$ cat src/rtl/host_mem_bridge.sv
// Host-side bridge: streams host characters into data RAM, arbitrates the RAM
// port between host load, CPU execution and read-back, and supervises CPU runs.
module host_mem_bridge #(
    parameter int ADDR_W   = 12,
    parameter int DATA_W   = 32,
    parameter int CHAR_W   = 8,
    parameter int BUF_BASE = 1500,
    parameter int BUF_LEN  = 108,
    parameter int NUM_PROG = 2,
    parameter int HALT_REG = 28
) (
    input  logic                           clock,
    input  logic                           reset,
    input  logic [1:0]                     mode,
    input  logic                           char_valid,
    input  logic [CHAR_W-1:0]              char_data,
    output logic                           char_ready,
    output logic [$clog2(BUF_LEN+1)-1:0]   load_count,
    output logic                           load_done,
    input  logic [1:0]                     prog_sel,
    output logic [1:0]                     prog_latched,
    output logic                           cpu_reset,
    input  logic [DATA_W-1:0]              cpu_addr,
    input  logic [DATA_W-1:0]              cpu_data,
    input  logic                           cpu_wren,
    input  logic                           cpu_rwe,
    input  logic [4:0]                     cpu_rd,
    input  logic [DATA_W-1:0]              cpu_rdata,
    input  logic [ADDR_W-1:0]              read_addr,
    output logic [ADDR_W-1:0]              ram_addr,
    output logic [DATA_W-1:0]              ram_din,
    output logic                           ram_wen,
    output logic                           halted,
    output logic [31:0]                    exec_cycles
);

    localparam int CW = $clog2(BUF_LEN + 1);
    localparam logic [CW-1:0]     LEN_C  = CW'(BUF_LEN);
    localparam logic [ADDR_W-1:0] BASE_C = ADDR_W'(BUF_BASE);
    localparam logic [4:0]        HALT_C = 5'(HALT_REG);
    localparam logic [DATA_W-1:0] ONE_C  = DATA_W'(1);

    typedef enum logic [1:0] {
        IDLE = 2'b00,
        LOAD = 2'b01,
        EXEC = 2'b10,
        READ = 2'b11
    } state_t;

    state_t state;
    logic   prog_valid;
    logic   prog_ok;
    logic   transfer;
    logic   run;
    logic   halt_write;
    logic   unused_addr_bits;

    function automatic logic [31:0] sat_inc32(input logic [31:0] v);
        return (v == 32'hFFFF_FFFF) ? v : v + 32'd1;
    endfunction

    function automatic logic [CW-1:0] sat_inc_cnt(input logic [CW-1:0] v);
        return (v >= LEN_C) ? LEN_C : v + CW'(1);
    endfunction

    assign prog_ok    = (32'(prog_sel) < 32'(NUM_PROG));
    assign char_ready = (state == LOAD) && (load_count < LEN_C);
    assign transfer   = char_ready & char_valid;
    // The CPU only runs with a valid image and until it writes the halt value.
    assign run        = (state == EXEC) & prog_valid & ~halted;
    assign cpu_reset  = ~run;
    assign halt_write = run & cpu_rwe & (cpu_rd == HALT_C) & (cpu_rdata == ONE_C);

    assign unused_addr_bits = ^cpu_addr[DATA_W-1:ADDR_W];

    always_comb begin
        ram_addr = read_addr;
        ram_din  = '0;
        ram_wen  = 1'b0;
        case (state)
            LOAD: begin
                ram_addr = BASE_C + ADDR_W'(load_count);
                if (transfer) begin
                    ram_din = DATA_W'(char_data);
                    ram_wen = 1'b1;
                end
            end
            EXEC: begin
                ram_addr = cpu_addr[ADDR_W-1:0];
                ram_din  = cpu_data;
                ram_wen  = cpu_wren & run;
            end
            default: begin
                ram_addr = read_addr;
            end
        endcase
    end

    always_ff @(posedge clock) begin
        if (reset) begin
            state        <= IDLE;
            load_count   <= '0;
            load_done    <= 1'b0;
            prog_latched <= 2'b00;
            prog_valid   <= 1'b0;
            halted       <= 1'b0;
            exec_cycles  <= '0;
        end else begin
            state <= state_t'(mode);

            if (transfer) begin
                load_count <= sat_inc_cnt(load_count);
                load_done  <= (sat_inc_cnt(load_count) == LEN_C);
            end

            if (run) begin
                exec_cycles <= sat_inc32(exec_cycles);
                if (halt_write) halted <= 1'b1;
            end

            // Entry actions; they never coincide with the in-state updates above.
            if ((mode == LOAD) && (state != LOAD)) begin
                load_count <= '0;
                load_done  <= 1'b0;
            end

            if ((mode == EXEC) && (state != EXEC)) begin
                prog_latched <= prog_ok ? prog_sel : 2'b00;
                prog_valid   <= prog_ok;
                halted       <= 1'b0;
                exec_cycles  <= '0;
            end
        end
    end

endmodule

$ cat config.mk
export PLATFORM = asap7
export DESIGN_NAME = host_mem_bridge
export DESIGN_NICKNAME = d
export VERILOG_FILES = /design/src/rtl/host_mem_bridge.sv
export SDC_FILE = /design/constraint.sdc
export NUM_CORES = 1
export LEC_CHECK = 0
export BUFFER_PORTS_ARGS = -buffer_cell BUFx2_ASAP7_75t_R
export CELL_PAD_IN_SITES_DETAIL_PLACEMENT = 1
export CELL_PAD_IN_SITES_GLOBAL_PLACEMENT = 2
export CORE_MARGIN = 1
export CORE_UTILIZATION = 26
export CORNER = TC
export CTS_BUF_LIST = BUFx8_ASAP7_75t_R
export CTS_CLUSTER_DIAMETER = 50
export DETAILED_ROUTE_END_ITERATION = 8
export PLACE_DENSITY_LB_ADDON = 0.1
export REMOVE_ABC_BUFFERS = 1
export SYNTH_ARGS = -nofsm -noshare
export SYNTH_HDL_FRONTEND = slang
export SYNTH_SLANG_ARGS = --single-unit
$ cat constraint.sdc
# times in ps, capacitances in fF
create_clock -name clock -period 405 [get_ports clock]
set_clock_uncertainty 10 [all_clocks]
set_input_delay 60.75 -clock clock [delete_from_list [all_inputs] [get_ports clock]]
set_output_delay 60.75 -clock clock [all_outputs]
set_load 1 [all_outputs]
== Word-level counts from Yosys, hierarchy flattened ==
Cells that the tools add are included.

* Bits in registers: 46
* Latch bits: 0
* Bits in writable memories: 0
* ROM bits: 0
* Bits of input ports: 130
* Output and inout bits: 90
* Logic and storage cells: 47
* Memories kept: 0

* Add/sub/neg operators: 3
* $mul: 0
* Div/mod/pow operators: 0
* $lt $le $gt $ge: 3
* Equal/unequal tests: 10
* Shift operators: 0
* Mux-type cells: 7
* Bitwise gates (word level): 10
* Reductions and logical operators: 7

{| class="wikitable"
|+ Operator list
! cell !! count
|-
| case mux 32 bit (2 select lines) || 1
|-
| adder 32 x 1 -> 32 bit (second input constant) || 1
|-
| equality test 32 x 1 -> 1 bit (second input constant) || 1
|-
| equality test 32 bit (second input constant) || 1
|-
| case mux 12 bit (2 select lines) || 1
|-
| adder 11 x 7 -> 12 bit (first input constant) || 1
|-
| two-way mux 8 bit || 1
|-
| adder 7 x 1 -> 7 bit (second input constant) || 1
|-
| AND 1 bit || 7
|-
| equality test 7 bit (second input constant) || 1
|-
| greater-or-equal comparator 7 bit (second input constant) || 1
|-
| < comparator 7 bit (second input constant) || 1
|-
| two-way mux 7 bit || 1
|-
| equality test 5 bit (second input constant) || 1
|-
| equality test 2 x 1 -> 1 bit (second input constant) || 2
|-
| equality test 2 bit (second input constant) || 2
|-
| AND reduction 2 bit || 2
|-
| OR reduction 2 bit || 2
|-
| logical AND 1 bit || 3
|-
| inverter 1 bit || 3
|-
| < comparator 2 bit (second input constant) || 1
|-
| two-way mux 2 bit || 1
|-
| != test 2 x 1 -> 1 bit (second input constant) || 1
|-
| != test 2 bit (second input constant) || 1
|-
| 2 further kinds || 2
|}

== Logic depth before layout (Yosys ltp) ==
Gate-level depths: netlist of run 1.

* Depth after elaboration: 7
* Mapped depth: 7
* Depth with buffers taken out: 6

== Worst setup path after synthesis of run 1 ==
No wires, ideal clock.

* Path type: reg2reg
* Start point: reg exec_cycles[2]
* End point: reg exec_cycles[14]
* Library setup time: 18.0 ps
* Arrival time: 305.2 ps
* Data required time: 377.0 ps
* Slack: 71.8 ps
* Cell stages (with the launch flop): 7
* Path buffers: 1
* Clock period less this slack: 333.2 ps
* Path through: DFFHQNx1 OR5x1 OR5x1 NOR3x1 BUFx4f OA31x2 OA21x2

* Word-level cells in the longest chain between the ends: 3
* Elaborated cells between the ends (all ways): 4
* Those cells by class: add/sub (1); eq/ne (1); bitwise (1); reduce/logical (1)

{| class="wikitable"
|+ RTL lines
! what !! RTL line !! RTL
|-
| from (decl) || 34 || <nowiki>output logic [31:0] exec_cycles</nowiki>
|-
| from (signal assigned) || 117 || <nowiki>exec_cycles <= sat_inc32(exec_cycles);</nowiki>
|-
| parallel branches: the longest is 3 deep, another holds adder 32 x 1 -> 32 bit || n/a ||
|}

Several ways; the timed one is not identified.
A chain may end at the register's enable or synchronous reset.

== Worst setup path after layout of run 1 ==
* Start point: reg state[1]
* End point: out ram_addr[6]

* Word-level cells in the longest chain between the ends: 2
* Elaborated cells between the ends (all ways): 3
* Those cells by class: eq/ne (2); mux (1)

{| class="wikitable"
|+ RTL lines
! what !! RTL line !! RTL
|-
| from (decl) || 50 || <nowiki>state_t state;</nowiki>
|-
| from (signal assigned) || 109 || <nowiki>state <= state_t'(mode);</nowiki>
|-
| equality test 2 bit / equality test 2 x 1 -> 1 bit (equally long branches) || 80 || <nowiki>case (state)</nowiki>
|-
| case mux 12 bit (2 select lines) * || 80 ||
|-
| to (decl) || 30 || <nowiki>output logic [ADDR_W-1:0] ram_addr,</nowiki>
|}

Every way passes the cells marked *; elsewhere a longest branch is shown, timed or not.

==> results of run 1 <==
-- worst min path at each step --
stage | from | end | cells after the start | slack (ps)
2_1_floorplan | prog_latched[0] | prog_latched[0] | 1 | 41
5_1_grt | prog_sel[0] | prog_latched[0] | 3 | 15
4_1_cts | prog_sel[0] | prog_latched[0] | 3 | 16
6_report | prog_sel[0] | prog_latched[0] | 3 | 18
3_5_place_dp | prog_latched[0] | prog_latched[0] | 1 | 43
3_3_place_gp | prog_latched[0] | prog_latched[0] | 1 | 43
-- logic make-up after synthesis --
logic type                synth area share
buffers and inverters               0.0977
DFF                                  0.276
other                             0.000919
xor gates and xnor gates            0.0202
AOI/OAI and AO/OA                    0.241
and+or+nand+nor                      0.364
-- cells in the mapped netlist, drive strengths merged (16+ instances only) --
master / number
AO21: 19
DFFHQN: 45
OR5: 21
BUF: 24
AND2: 22
AND3: 38
OAI21: 16
OR4: 24
INV: 62
OA211: 21
OR3: 28
-- critical path: cells and delay by family (launching register included) --
| family | cells | cell delay (ps) |
|---|---|---|
| simple gates | 4 | 110 |
| buf+inv | 3 | 88 |
| flops | 1 | 54 |
-- metrics by stage --
| step | TNS (ps) | area (µm²) |
|---|---|---|
| detailed placement | 0 | 63.7 |
| global route | 0 | 65.0 |
| finish | 0 | 65.0 |
| floorplan | -1876 | 45.7 |
| global placement | 0 | 63.7 |
| CTS | 0 | 65.0 |
-- report_power, final --
group | internal (µW) | switching [µW] | total (µW) | leakage [µW]
Combinational | 34.3 | 26.3 | 60.7 | 0.0496
Sequential | 132 | 0.936 | 133 | 0.00986
Clock | 46.9 | 53.8 | 101 | 0.00157
Total | 213 | 81.0 | 294 | 0.0610
-- routing by layer --
layer	global-route usage	wire length [µm]
M6	0	0
M5	0.0406	140
M2	0.145	556
M4	0.0373	138
M3	0.157	750
M7	0	0
-- registers in the layout, summed over array words and instances, names as in the netlist --
| register | count |
|---|---|
| halted | 1 |
| load_count | 7 |
| state | 2 |
| prog_latched | 1 |
| prog_valid | 1 |
| exec_cycles | 32 |
| load_done | 1 |
-- layout make-up --
cell class / count / area (µm²)
fillers: 1188 / 114
repair buffers: 206 / 15.1
multi-input cells: 287 / 29.8
inverters: 62 / 2.73
tie cells: 1 / 0.0437
well taps: 98 / 2.86
clock buffers: 5 / 0.875
clock inverters: 3 / 0.510
flip-flops and latches: 45 / 13.1
==> load_flow_metrics.sql, run 1 <==
INSERT INTO impl_metrics (metric_group, metric, value, unit) VALUES
('outcome', 'outcome', 'finished clean', ''),
('cts', 'tritoncts', 'done', ''),
('sta', 'slew_violations', '0', ''),
('synthesis', 'synth-async-reset-ratio', '0', ''),
('route', 'vias', '4791', ''),
('synthesis', 'ys_top_cells_by_area', 'DFFHQNx1 (28%), AND3x1 (7.0%), INVx1 (5.6%)', ''),
('placed_design', 'finalWeightedCongestion', '0.556', ''),
('placed_design', 'worst_slack_after_detailed_placement', '56.7', 'ps'),
('sta', 'rsz0062_at_grt', 'false', ''),
('power', 'vdd_ir_drop_max', '0.00145', 'V'),
('layout', 'layout.cells.most_common_list', 'BUFx2 (198), INVx1 (61), DFFHQNx1 (45)', ''),
('run', 'timing.max_cap.violations', '0', ''),
('layout', 'areaGrowthSynthToFinish', '36.7', '%'),
('cts', 'cts.root.buffer_cell', 'BUFx8', ''),
('layout', 'final_common_cell', 'BUFx2', ''),
('sta', 'setup_viol', '0', ''),
('synthesis', 'synthDominantAreaCellType', 'DFFHQNx1', ''),
('route', 'drt_iter0_drc', '162', ''),
('sta', 'clock.fmax', '2.65', 'GHz'),
('synthesis', 'synth_cell_type_count', '34', ''),
('critical_path', 'critical_path.max_stage_delay', '54', 'ps'),
('synthesis', 'netlist_instances', '419', ''),
('critical_path', 'worstPathRequired', '334', 'ps'),
('floorplanning', 'initial_core_util', '0.266', ''),
('sta', 'tightestPinTransition', '118', 'ps'),
('cts', 'worst_setup_hold_path_clk_slew', '19', 'ps'),
('layout', 'utilization', '0.364', ''),
('synthesis', 'synth_area_per_cell', '0.114', 'µm²'),
('critical_path', 'reg2regPathDepth', '5', ''),
('grt', 'grt_pass1_wl', '2420', 'µm'),
('route', 'post_drt_via_cell_ratio', '6.78', ''),
('sta', 'final.min_clock_period', '378', 'ps'),
('floorplanning', 'boundaryPins', '220', ''),
('synthesis', 'flip_flop_and_latch_count_after_synthesis', '45', ''),
('synthesis', 'synth_seq_area_share', '0.276', ''),
('sta', 'hold_slack', '17.9', 'ps'),
('sta', 'maxSlewHeadroom', '0.631', ''),
('critical_path', 'critical_path_sink_type', 'output pin', ''),
('cts', 'worst_skew_pair.late_latency', '51', 'ps'),
('critical_path', 'crit_path_start_kind', 'register', ''),
('cts', 'cts.repair.resized', '0', ''),
('critical_path', 'path_max_fanout', '42', ''),
('floorplanning', 'fp.dieW', '15.5', 'µm'),
('layout', 'n_antenna_cell', '0', ''),
('critical_path', 'crit_start', 'state[1]', ''),
('layout', 'finalNetCount', '738', ''),
('critical_path', 'cp-endpoint', 'ram_addr[6]', ''),
('placed_design', 'place.port_buffers', '198', ''),
('synthesis', 'synth_flop_cell', 'DFFHQNx1', ''),
('floorplanning', 'floorplan.die.height', '15.5', 'µm'),
('sta', 'finalCritPeriodShare', '0.933', ''),
('grt', 'largest_net_degree_at_the_start_of_global_routing', '43', ''),
('layout', 'number_of_standard_cells_in_the_layout_taps_in_and_fillers_out', '707', ''),
('route', 'dr.pass1.iters', '4', ''),
('layout', 'post_route_cells_drive_above_1_share', '0.488', ''),
('route', 'remaining_drc_errors', '0', ''),
('placed_design', 'post-place-cells', '699', ''),
('power', 'power.density', '4520', 'mW/mm²'),
('cts', 'cts_hold_buf', '0', ''),
('synthesis', 'ys_warn_count', '1', ''),
('critical_path', 'cp_common_cell', 'OR3x1', ''),
('grt', 'globalRouteTotalUtil', '0.0776', ''),
('grt', 'globalRoute.totalOverflow', '0', ''),
('cts', 'cts.path.max_buffers', '2', ''),
('hold_path', 'holdCritPathClass', 'input port to register', ''),
('critical_path', 'regToRegEndpoint', 'exec_cycles[1]', ''),
('route', 'drt-total-wl', '1580', 'µm'),
('route', 'post_drt_wl_per_cell', '2.24', 'µm'),
('synthesis', 'synth_area', '47.6', 'µm²'),
('route', 'postRouteAntennaNets', '0', ''),
('floorplanning', 'core_ar', '179', 'µm²');
Power figures use the tool's default switching activity.
==> run 2: changes to the inputs <==
- PLACE_DENSITY: unset -> 0.8
- PLACE_DENSITY_LB_ADDON: 0.1 -> unset
==> run 2 against run 1 <==
Routed wire length increased by 1.1%. First-iteration DRC count decreased by 34%. Worst setup slack got worse by 1.5 ps. Total power decreased by 3.6%. Clock-buffer cell count unchanged.
==> load_flow_metrics.sql, run 2 (same netlist as run 1, synthesis figures left out) <==
INSERT INTO impl_metrics (metric_group, metric, value, unit) VALUES
('outcome', 'outcome', 'finished clean', ''),
('grt', 'globalRoute.totalOverflow', '0', ''),
('route', 'post_drt_wl_per_cell', '2.27', 'µm'),
('critical_path', 'cp.depth', '7', ''),
('critical_path', 'reg2regPathDepth', '5', ''),
('critical_path', 'regToRegEndpoint', 'exec_cycles[5]', ''),
('floorplanning', 'initial_core_util', '0.266', ''),
('placed_design', 'post-place-cells', '699', ''),
('floorplanning', 'core_ar', '179', 'µm²'),
('layout', 'number_of_standard_cells_in_the_layout_taps_in_and_fillers_out', '706', ''),
('route', 'post_drt_via_cell_ratio', '6.85', ''),
('layout', 'layout.cells.most_common_list', 'BUFx2 (198), INVx1 (61), DFFHQNx1 (45)', ''),
('cts', 'cts_setup_buffers', '0', ''),
('cts', 'cts-buffers-inserted', '5', ''),
('sta', 'final.min_clock_period', '379', 'ps'),
('run', 'timing.max_cap.violations', '0', ''),
('critical_path', 'path_max_fanout', '42', ''),
('hold_path', 'hold_depth', '3', ''),
('critical_path', 'cp_num_buf_inv', '3', ''),
('power', 'total_leakage_power', '0.0607', 'µW'),
('layout', 'post_route_cells_drive_above_1_share', '0.487', ''),
('floorplanning', 'num_rows', '49', ''),
('route', 'postRouteAntennaNets', '0', ''),
('sta', 'clock.fmax', '2.64', 'GHz'),
('critical_path', 'crit_path_cell_trace', 'INVx1 > BUFx3 > AND2x2 > OR3x1 > NAND2x1 > OR3x1 > BUFx2', ''),
('cts', 'clock_sinks', '45', ''),
('power', 'finalPower', '284', 'µW'),
('floorplanning', 'boundaryPins', '220', ''),
('power', 'power.density', '4390', 'mW/mm²'),
('cts', 'cts.path.max_buffers', '2', ''),
('placed_design', 'place.port_buffers', '198', ''),
('hold_path', 'holdCritPathClass', 'input port to register', ''),
('cts', 'cts.root.buffer_cell', 'BUFx8', ''),
('placed_design', 'dp_hpwl', '1300', 'µm'),
('sta', 'finalCritPeriodShare', '0.937', ''),
('critical_path', 'crit_path_max_delay_family', 'simple AND/OR/NAND/NOR gates', ''),
('layout', 'largest_register_ffs', '32', ''),
('route', 'drt-total-wl', '1600', 'µm'),
('critical_path', 'r2r-start', 'exec_cycles[3]', ''),
('floorplanning', 'dieArea', '241', 'µm²'),
('hold_path', 'hold_start', 'prog_sel[0]', ''),
('layout', 'nFillCells', '1202', ''),
('grt', 'globalRouteTotalUtil', '0.0784', ''),
('sta', 'setup_slack', '25.7', 'ps'),
('layout', 'multi_input_comb_area', '29.8', 'µm²'),
('sta', 'report.final.hold_viol_count', '0', ''),
('critical_path', 'cp.arrival', '309', 'ps'),
('placed_design', 'dpl-instance-area', '63.7', 'µm²'),
('critical_path', 'timing.reg2reg.setup_slack', '56', 'ps'),
('route', 'drt_iter0_drc', '107', ''),
('cts', 'cts.repair.resized', '0', ''),
('layout', 'seq_area', '13.1', 'µm²'),
('layout', 'finalNetCount', '738', ''),
('placed_design', 'finalWeightedCongestion', '0.582', ''),
('route', 'dr.pass1.iters', '4', ''),
('sta', 'setup_viol', '0', ''),
('grt', 'grt_pass1_wl', '2480', 'µm'),
('cts', 'cts_hold_buf', '0', ''),
('route', 'remaining_drc_errors', '0', ''),
('critical_path', 'crit_path_start_kind', 'register', ''),
('grt', 'use_m4', '0.0394', ''),
('placed_design', 'worst_slack_after_detailed_placement', '58.6', 'ps'),
('grt', 'grt_pass1_vias', '5003', ''),
('hold_path', 'worstHoldEndpoint', 'prog_latched[0]', ''),
('layout', 'biggestRegsByFlops', 'exec_cycles (32), load_count (7), state (2)', ''),
('layout', 'largest_reg_by_ff_count', 'exec_cycles', ''),
('grt', 'grt_busiest_layer', 'M3', ''),
('critical_path', 'critical_path_class', 'register to output pin', ''),
('critical_path', 'cp_common_cell', 'OR3x1', ''),
('cts', 'worst_skew_pair.late_latency', '49', 'ps'),
('cts', 'worst_setup_hold_path_clk_slew', '18', 'ps'),
('route', 'vias', '4839', ''),
('grt', 'grtUsagem2', '0.154', ''),
('layout', 'n_antenna_cell', '0', ''),
('layout', 'final_cell_area', '64.7', 'µm²'),
('grt', 'largest_net_degree_at_the_start_of_global_routing', '43', ''),
('critical_path', 'critical_path.max_stage_delay', '54', 'ps'),
('sta', 'slew_violations', '0', ''),
('sta', 'tightestPinTransition', '117', 'ps'),
('critical_path', 'critical_path_sink_type', 'output pin', ''),
('floorplanning', 'fp.dieW', '15.5', 'µm'),
('layout', 'final_common_cell', 'BUFx2', ''),
('layout', 'areaGrowthSynthToFinish', '35.9', '%'),
('floorplanning', 'floorplan.die.height', '15.5', 'µm'),
('critical_path', 'crit_path_top_delay_cell', 'DFFHQNx1', ''),
('power', 'vdd_ir_drop_max', '0.00117', 'V'),
('sta', 'maxSlewHeadroom', '0.634', ''),
('critical_path', 'worstPathRequired', '334', 'ps'),
('grt', 'gr_util_m3', '0.158', ''),
('sta', 'rsz0062_at_grt', 'false', ''),
('cts', 'tritoncts', 'done', ''),
('cts', 'cts_max_level', '2', ''),
('sta', 'fin_tns_setup', '0', 'ps');
[run 2: cell count changes in the layout (fill, tap and decap cells not counted), sizes merged]
cell     delta
CKINVDC     -1
[run 2: where the power goes]
part           internal (µW)  leakage, µW  switching, µW
sequential               132      0.00986          0.970
clock                   43.9      0.00132           45.5
combinational           34.3       0.0496           26.6
total                    211       0.0607           73.0
[run 2: area by class of cell]
cell class              instances  share of cell area
multi-input cells             287               0.460
repair buffers                206               0.234
flip-flops and latches         45               0.203
well taps                      98              0.0442
inverters                      62              0.0422
clock buffers                   5              0.0135
clock inverters                 2             0.00203
tie cells                       1            0.000676
[run 2: stage by stage]
stage	hold slack [ps]	util
floorplan	40.9	-
global placement	42.6	0.356
detailed placement	42.3	0.356
CTS	18.1	0.362
global route	16.8	0.362
finish	19.0	0.362
[run 2: metal layers]
layer | wire (µm) | vias up
M1 | - | 1898
M3 | 744 | 313
M6 | 0 | 0
M5 | 121 | 0
M7 | 0 | -
M2 | 567 | 2500
M4 | 167 | 128
[run 2: worst min-delay path, cell delays in order]
cell and delay (ps):
BUFx2 15, INVx1 8, OAI22x1 8
[run 2: how the worst max path moves through the flow]
| stage | slack, ps | end | startpoint |
|---|---|---|---|
| floorplan | -82 | exec_cycles[23] | state[1] |
| global placement | 60 | exec_cycles[18] | exec_cycles[2] |
| detailed placement | 59 | exec_cycles[18] | exec_cycles[2] |
| CTS | 21 | ram_addr[6] | state[1] |
| global route | 8 | ram_addr[6] | state[1] |
| finish | 26 | ram_addr[6] | state[1] |
==> run 3: changes to the inputs <==
- MAX_ROUTING_LAYER: unset -> M5
==> run 3 against run 2 <==
Sequential power is essentially flat. Non-clock buffer count is the same. Clock-buffer cell count is the same. Maximum frequency grew 1.2%. Register-to-register slack is essentially flat. Design area shrank 0.11%. Sequential share of layout area is essentially flat. Flip-flop and latch count is the same. First-iteration DRC count grew 18%. Critical path depth is the same. Via count shrank 0.23%. Highest routed layer unchanged.
==> load_flow_metrics.sql, run 3 (same netlist as run 1, synthesis figures left out) <==
INSERT INTO impl_metrics (metric_group, metric, value, unit) VALUES
('outcome', 'outcome', 'finished clean', ''),
('floorplanning', 'boundaryPins', '220', ''),
('critical_path', 'worstPathRequired', '334', 'ps'),
('route', 'drt-total-wl', '1610', 'µm'),
('floorplanning', 'floorplan.die.height', '15.5', 'µm'),
('cts', 'worst_setup_hold_path_clk_slew', '17', 'ps'),
('critical_path', 'r2r-start', 'exec_cycles[2]', ''),
('layout', 'areaGrowthSynthToFinish', '35.7', '%'),
('grt', 'globalRoute.totalOverflow', '0', ''),
('sta', 'slew_violations', '0', ''),
('run', 'timing.max_cap.violations', '0', ''),
('grt', 'globalRouteTotalUtil', '0.102', ''),
('power', 'clkPwrFrac', '0.305', ''),
('sta', 'rsz0062_at_grt', 'false', ''),
('cts', 'worst_skew_pair.late_latency', '50', 'ps'),
('critical_path', 'crit_path_top_delay_cell', 'DFFHQNx1', ''),
('placed_design', 'finalWeightedCongestion', '0.646', ''),
('power', 'total_leakage_power', '0.0607', 'µW'),
('critical_path', 'regToRegEndpoint', 'exec_cycles[7]', ''),
('route', 'm2_length', '578', 'µm'),
('power', 'p_sw', '70.3', 'µW'),
('critical_path', 'cp_common_cell', 'OR3x1', ''),
('route', 'drt_iter0_drc', '126', ''),
('critical_path', 'cp.depth', '7', ''),
('grt', 'grt_pass1_vias', '4949', ''),
('sta', 'setup_viol', '0', ''),
('layout', 'biggestRegsByFlops', 'exec_cycles (32), load_count (7), state (2)', ''),
('sta', 'finalCritPeriodShare', '0.926', ''),
('hold_path', 'holdCritPathClass', 'input port to register', ''),
('cts', 'tritoncts', 'done', ''),
('critical_path', 'crit_path_max_delay_family', 'simple AND/OR/NAND/NOR gates', ''),
('placed_design', 'dp_hpwl', '1300', 'µm'),
('critical_path', 'critical_path_class', 'register to output pin', ''),
('cts', 'cts_max_level', '2', ''),
('floorplanning', 'fp.dieW', '15.5', 'µm'),
('layout', 'final_common_cell', 'BUFx2', ''),
('cts', 'cts-buffers-inserted', '5', ''),
('power', 'power.density', '4340', 'mW/mm²'),
('layout', 'final_cell_area', '64.6', 'µm²'),
('layout', 'largest_register_ffs', '32', ''),
('placed_design', 'place.port_buffers', '198', ''),
('critical_path', 'critical_path.max_stage_delay', '55', 'ps'),
('layout', 'largest_reg_by_ff_count', 'exec_cycles', ''),
('cts', 'cts_hold_buf', '0', ''),
('floorplanning', 'num_rows', '49', ''),
('cts', 'cts.path.max_buffers', '2', ''),
('power', 'vdd_ir_drop_max', '0.00162', 'V'),
('floorplanning', 'dieArea', '241', 'µm²'),
('cts', 'cts.repair.resized', '0', ''),
('critical_path', 'cp_num_buf_inv', '3', ''),
('cts', 'cts_setup_buffers', '0', ''),
('layout', 'utilization', '0.362', ''),
('route', 'vias', '4828', ''),
('critical_path', 'critical_path_sink_type', 'output pin', ''),
('sta', 'clock.fmax', '2.67', 'GHz'),
('power', 'power_switching_share', '0.251', ''),
('power', 'finalPower', '280', 'µW'),
('sta', 'maxSlewHeadroom', '0.638', ''),
('layout', 'layout.cells.most_common_list', 'BUFx2 (198), INVx1 (61), DFFHQNx1 (45)', ''),
('critical_path', 'timing.reg2reg.setup_slack', '56', 'ps'),
('floorplanning', 'initial_core_util', '0.266', ''),
('route', 'm3_wire_length', '729', 'µm'),
('floorplanning', 'core_ar', '179', 'µm²'),
('critical_path', 'reg2regPathDepth', '5', ''),
('route', 'post_drt_wl_per_cell', '2.28', 'µm'),
('critical_path', 'crit_path_cell_trace', 'INVx1 > BUFx3 > AND2x2 > OR3x1 > NAND2x1 > OR3x1 > BUFx2', ''),
('placed_design', 'dpl-instance-area', '63.7', 'µm²'),
('sta', 'report.final.hold_viol_count', '0', ''),
('hold_path', 'worstHoldEndpoint', 'prog_latched[0]', ''),
('sta', 'tightestPinTransition', '116', 'ps'),
('sta', 'hold_slack', '21.1', 'ps'),
('cts', 'cts.root.buffer_cell', 'BUFx8', ''),
('grt', 'grt_pass1_wl', '2470', 'µm'),
('layout', 'finalNetCount', '738', ''),
('route', 'm4_wirelength', '157', 'µm'),
('critical_path', 'path_max_fanout', '42', ''),
('hold_path', 'hold_depth', '3', ''),
('sta', 'final.min_clock_period', '375', 'ps'),
('critical_path', 'cp.arrival', '304', 'ps'),
('power', 'seq_power_share', '0.477', ''),
('layout', 'nFillCells', '1190', ''),
('power', 'design_internal_power', '210', 'µW'),
('route', 'post_drt_via_cell_ratio', '6.85', ''),
('layout', 'post_route_cells_drive_above_1_share', '0.486', ''),
('sta', 'setup_slack', '30.2', 'ps'),
('power', 'combPwrFrac', '0.218', ''),
('route', 'remaining_drc_errors', '0', ''),
('grt', 'largest_net_degree_at_the_start_of_global_routing', '43', ''),
('cts', 'clock_sinks', '45', ''),
('placed_design', 'worst_slack_after_detailed_placement', '58.8', 'ps'),
('layout', 'n_antenna_cell', '0', ''),
('route', 'postRouteAntennaNets', '0', ''),
('hold_path', 'hold_start', 'prog_sel[0]', ''),
('route', 'dr.pass1.iters', '4', ''),
('critical_path', 'crit_path_start_kind', 'register', '');
run 3: cell types whose count changed in the layout (fill, tap and decap cells not counted), sizes merged:
cell	before	now
INV	64	63
run 3: area by class of cell:
type | count | area (µm²) | area share
Tie cell | 1 | 0.0437 | 0.000677
Timing Repair Buffer | 206 | 15.1 | 0.234
Clock buffer | 5 | 0.875 | 0.0135
Sequential cell | 45 | 13.1 | 0.203
Tap cell | 98 | 2.86 | 0.0442
Multi-Input combinational cell | 287 | 29.8 | 0.461
Clock inverter | 1 | 0.0583 | 0.000903
Inverter | 62 | 2.73 | 0.0422
run 3: per-stage QoR:
| step | instances | setup TNS (ps) |
|---|---|---|
| after detailed placement | 699 | 0 |
| final | 705 | 0 |
| after floorplan | 395 | -1876 |
| after CTS | 705 | 0 |
| after global placement | 699 | 0 |
| after global routing | 705 | 0 |
run 3: power by group through the flow:
stage                     combinational (µW)  clock, µW  sequential [µW]
after floorplan                         25.9          0              140
after global placement                  60.6          0              138
after detailed placement                61.5          0              138
after CTS                               61.7       87.1              134
after global routing                    64.3       90.6              133
final                                   61.0       85.6              133
run 3: layer usage:
| layer | GRT usage | up-vias | share of wire |
|---|---|---|---|
| M3 | 0.153 | 319 | 0.45 |
| M6 | - | 0 | 0 |
| M4 | 0.0341 | 146 | 0.098 |
| M5 | 0.0388 | 0 | 0.088 |
| M7 | - | - | 0 |
| M2 | 0.158 | 2466 | 0.36 |
| M1 | - | 1897 | - |
run 3: worst max-delay path by stage:
stage	from	endpoint	slack, ps
after floorplan	state[1]	exec_cycles[23]	-82
after global placement	exec_cycles[2]	exec_cycles[18]	60
after detailed placement	exec_cycles[2]	exec_cycles[14]	59
after CTS	state[1]	ram_addr[6]	22
after global routing	state[1]	ram_addr[6]	13
final	state[1]	ram_addr[6]	30
run 3: worst reg2reg max path, stage by stage (launching register included):
cell	delay, ps
DFFHQNx1	67
OR5x1	55
OR5x1	63
OR3x1	74
AO21x1	40
OA211x2	35
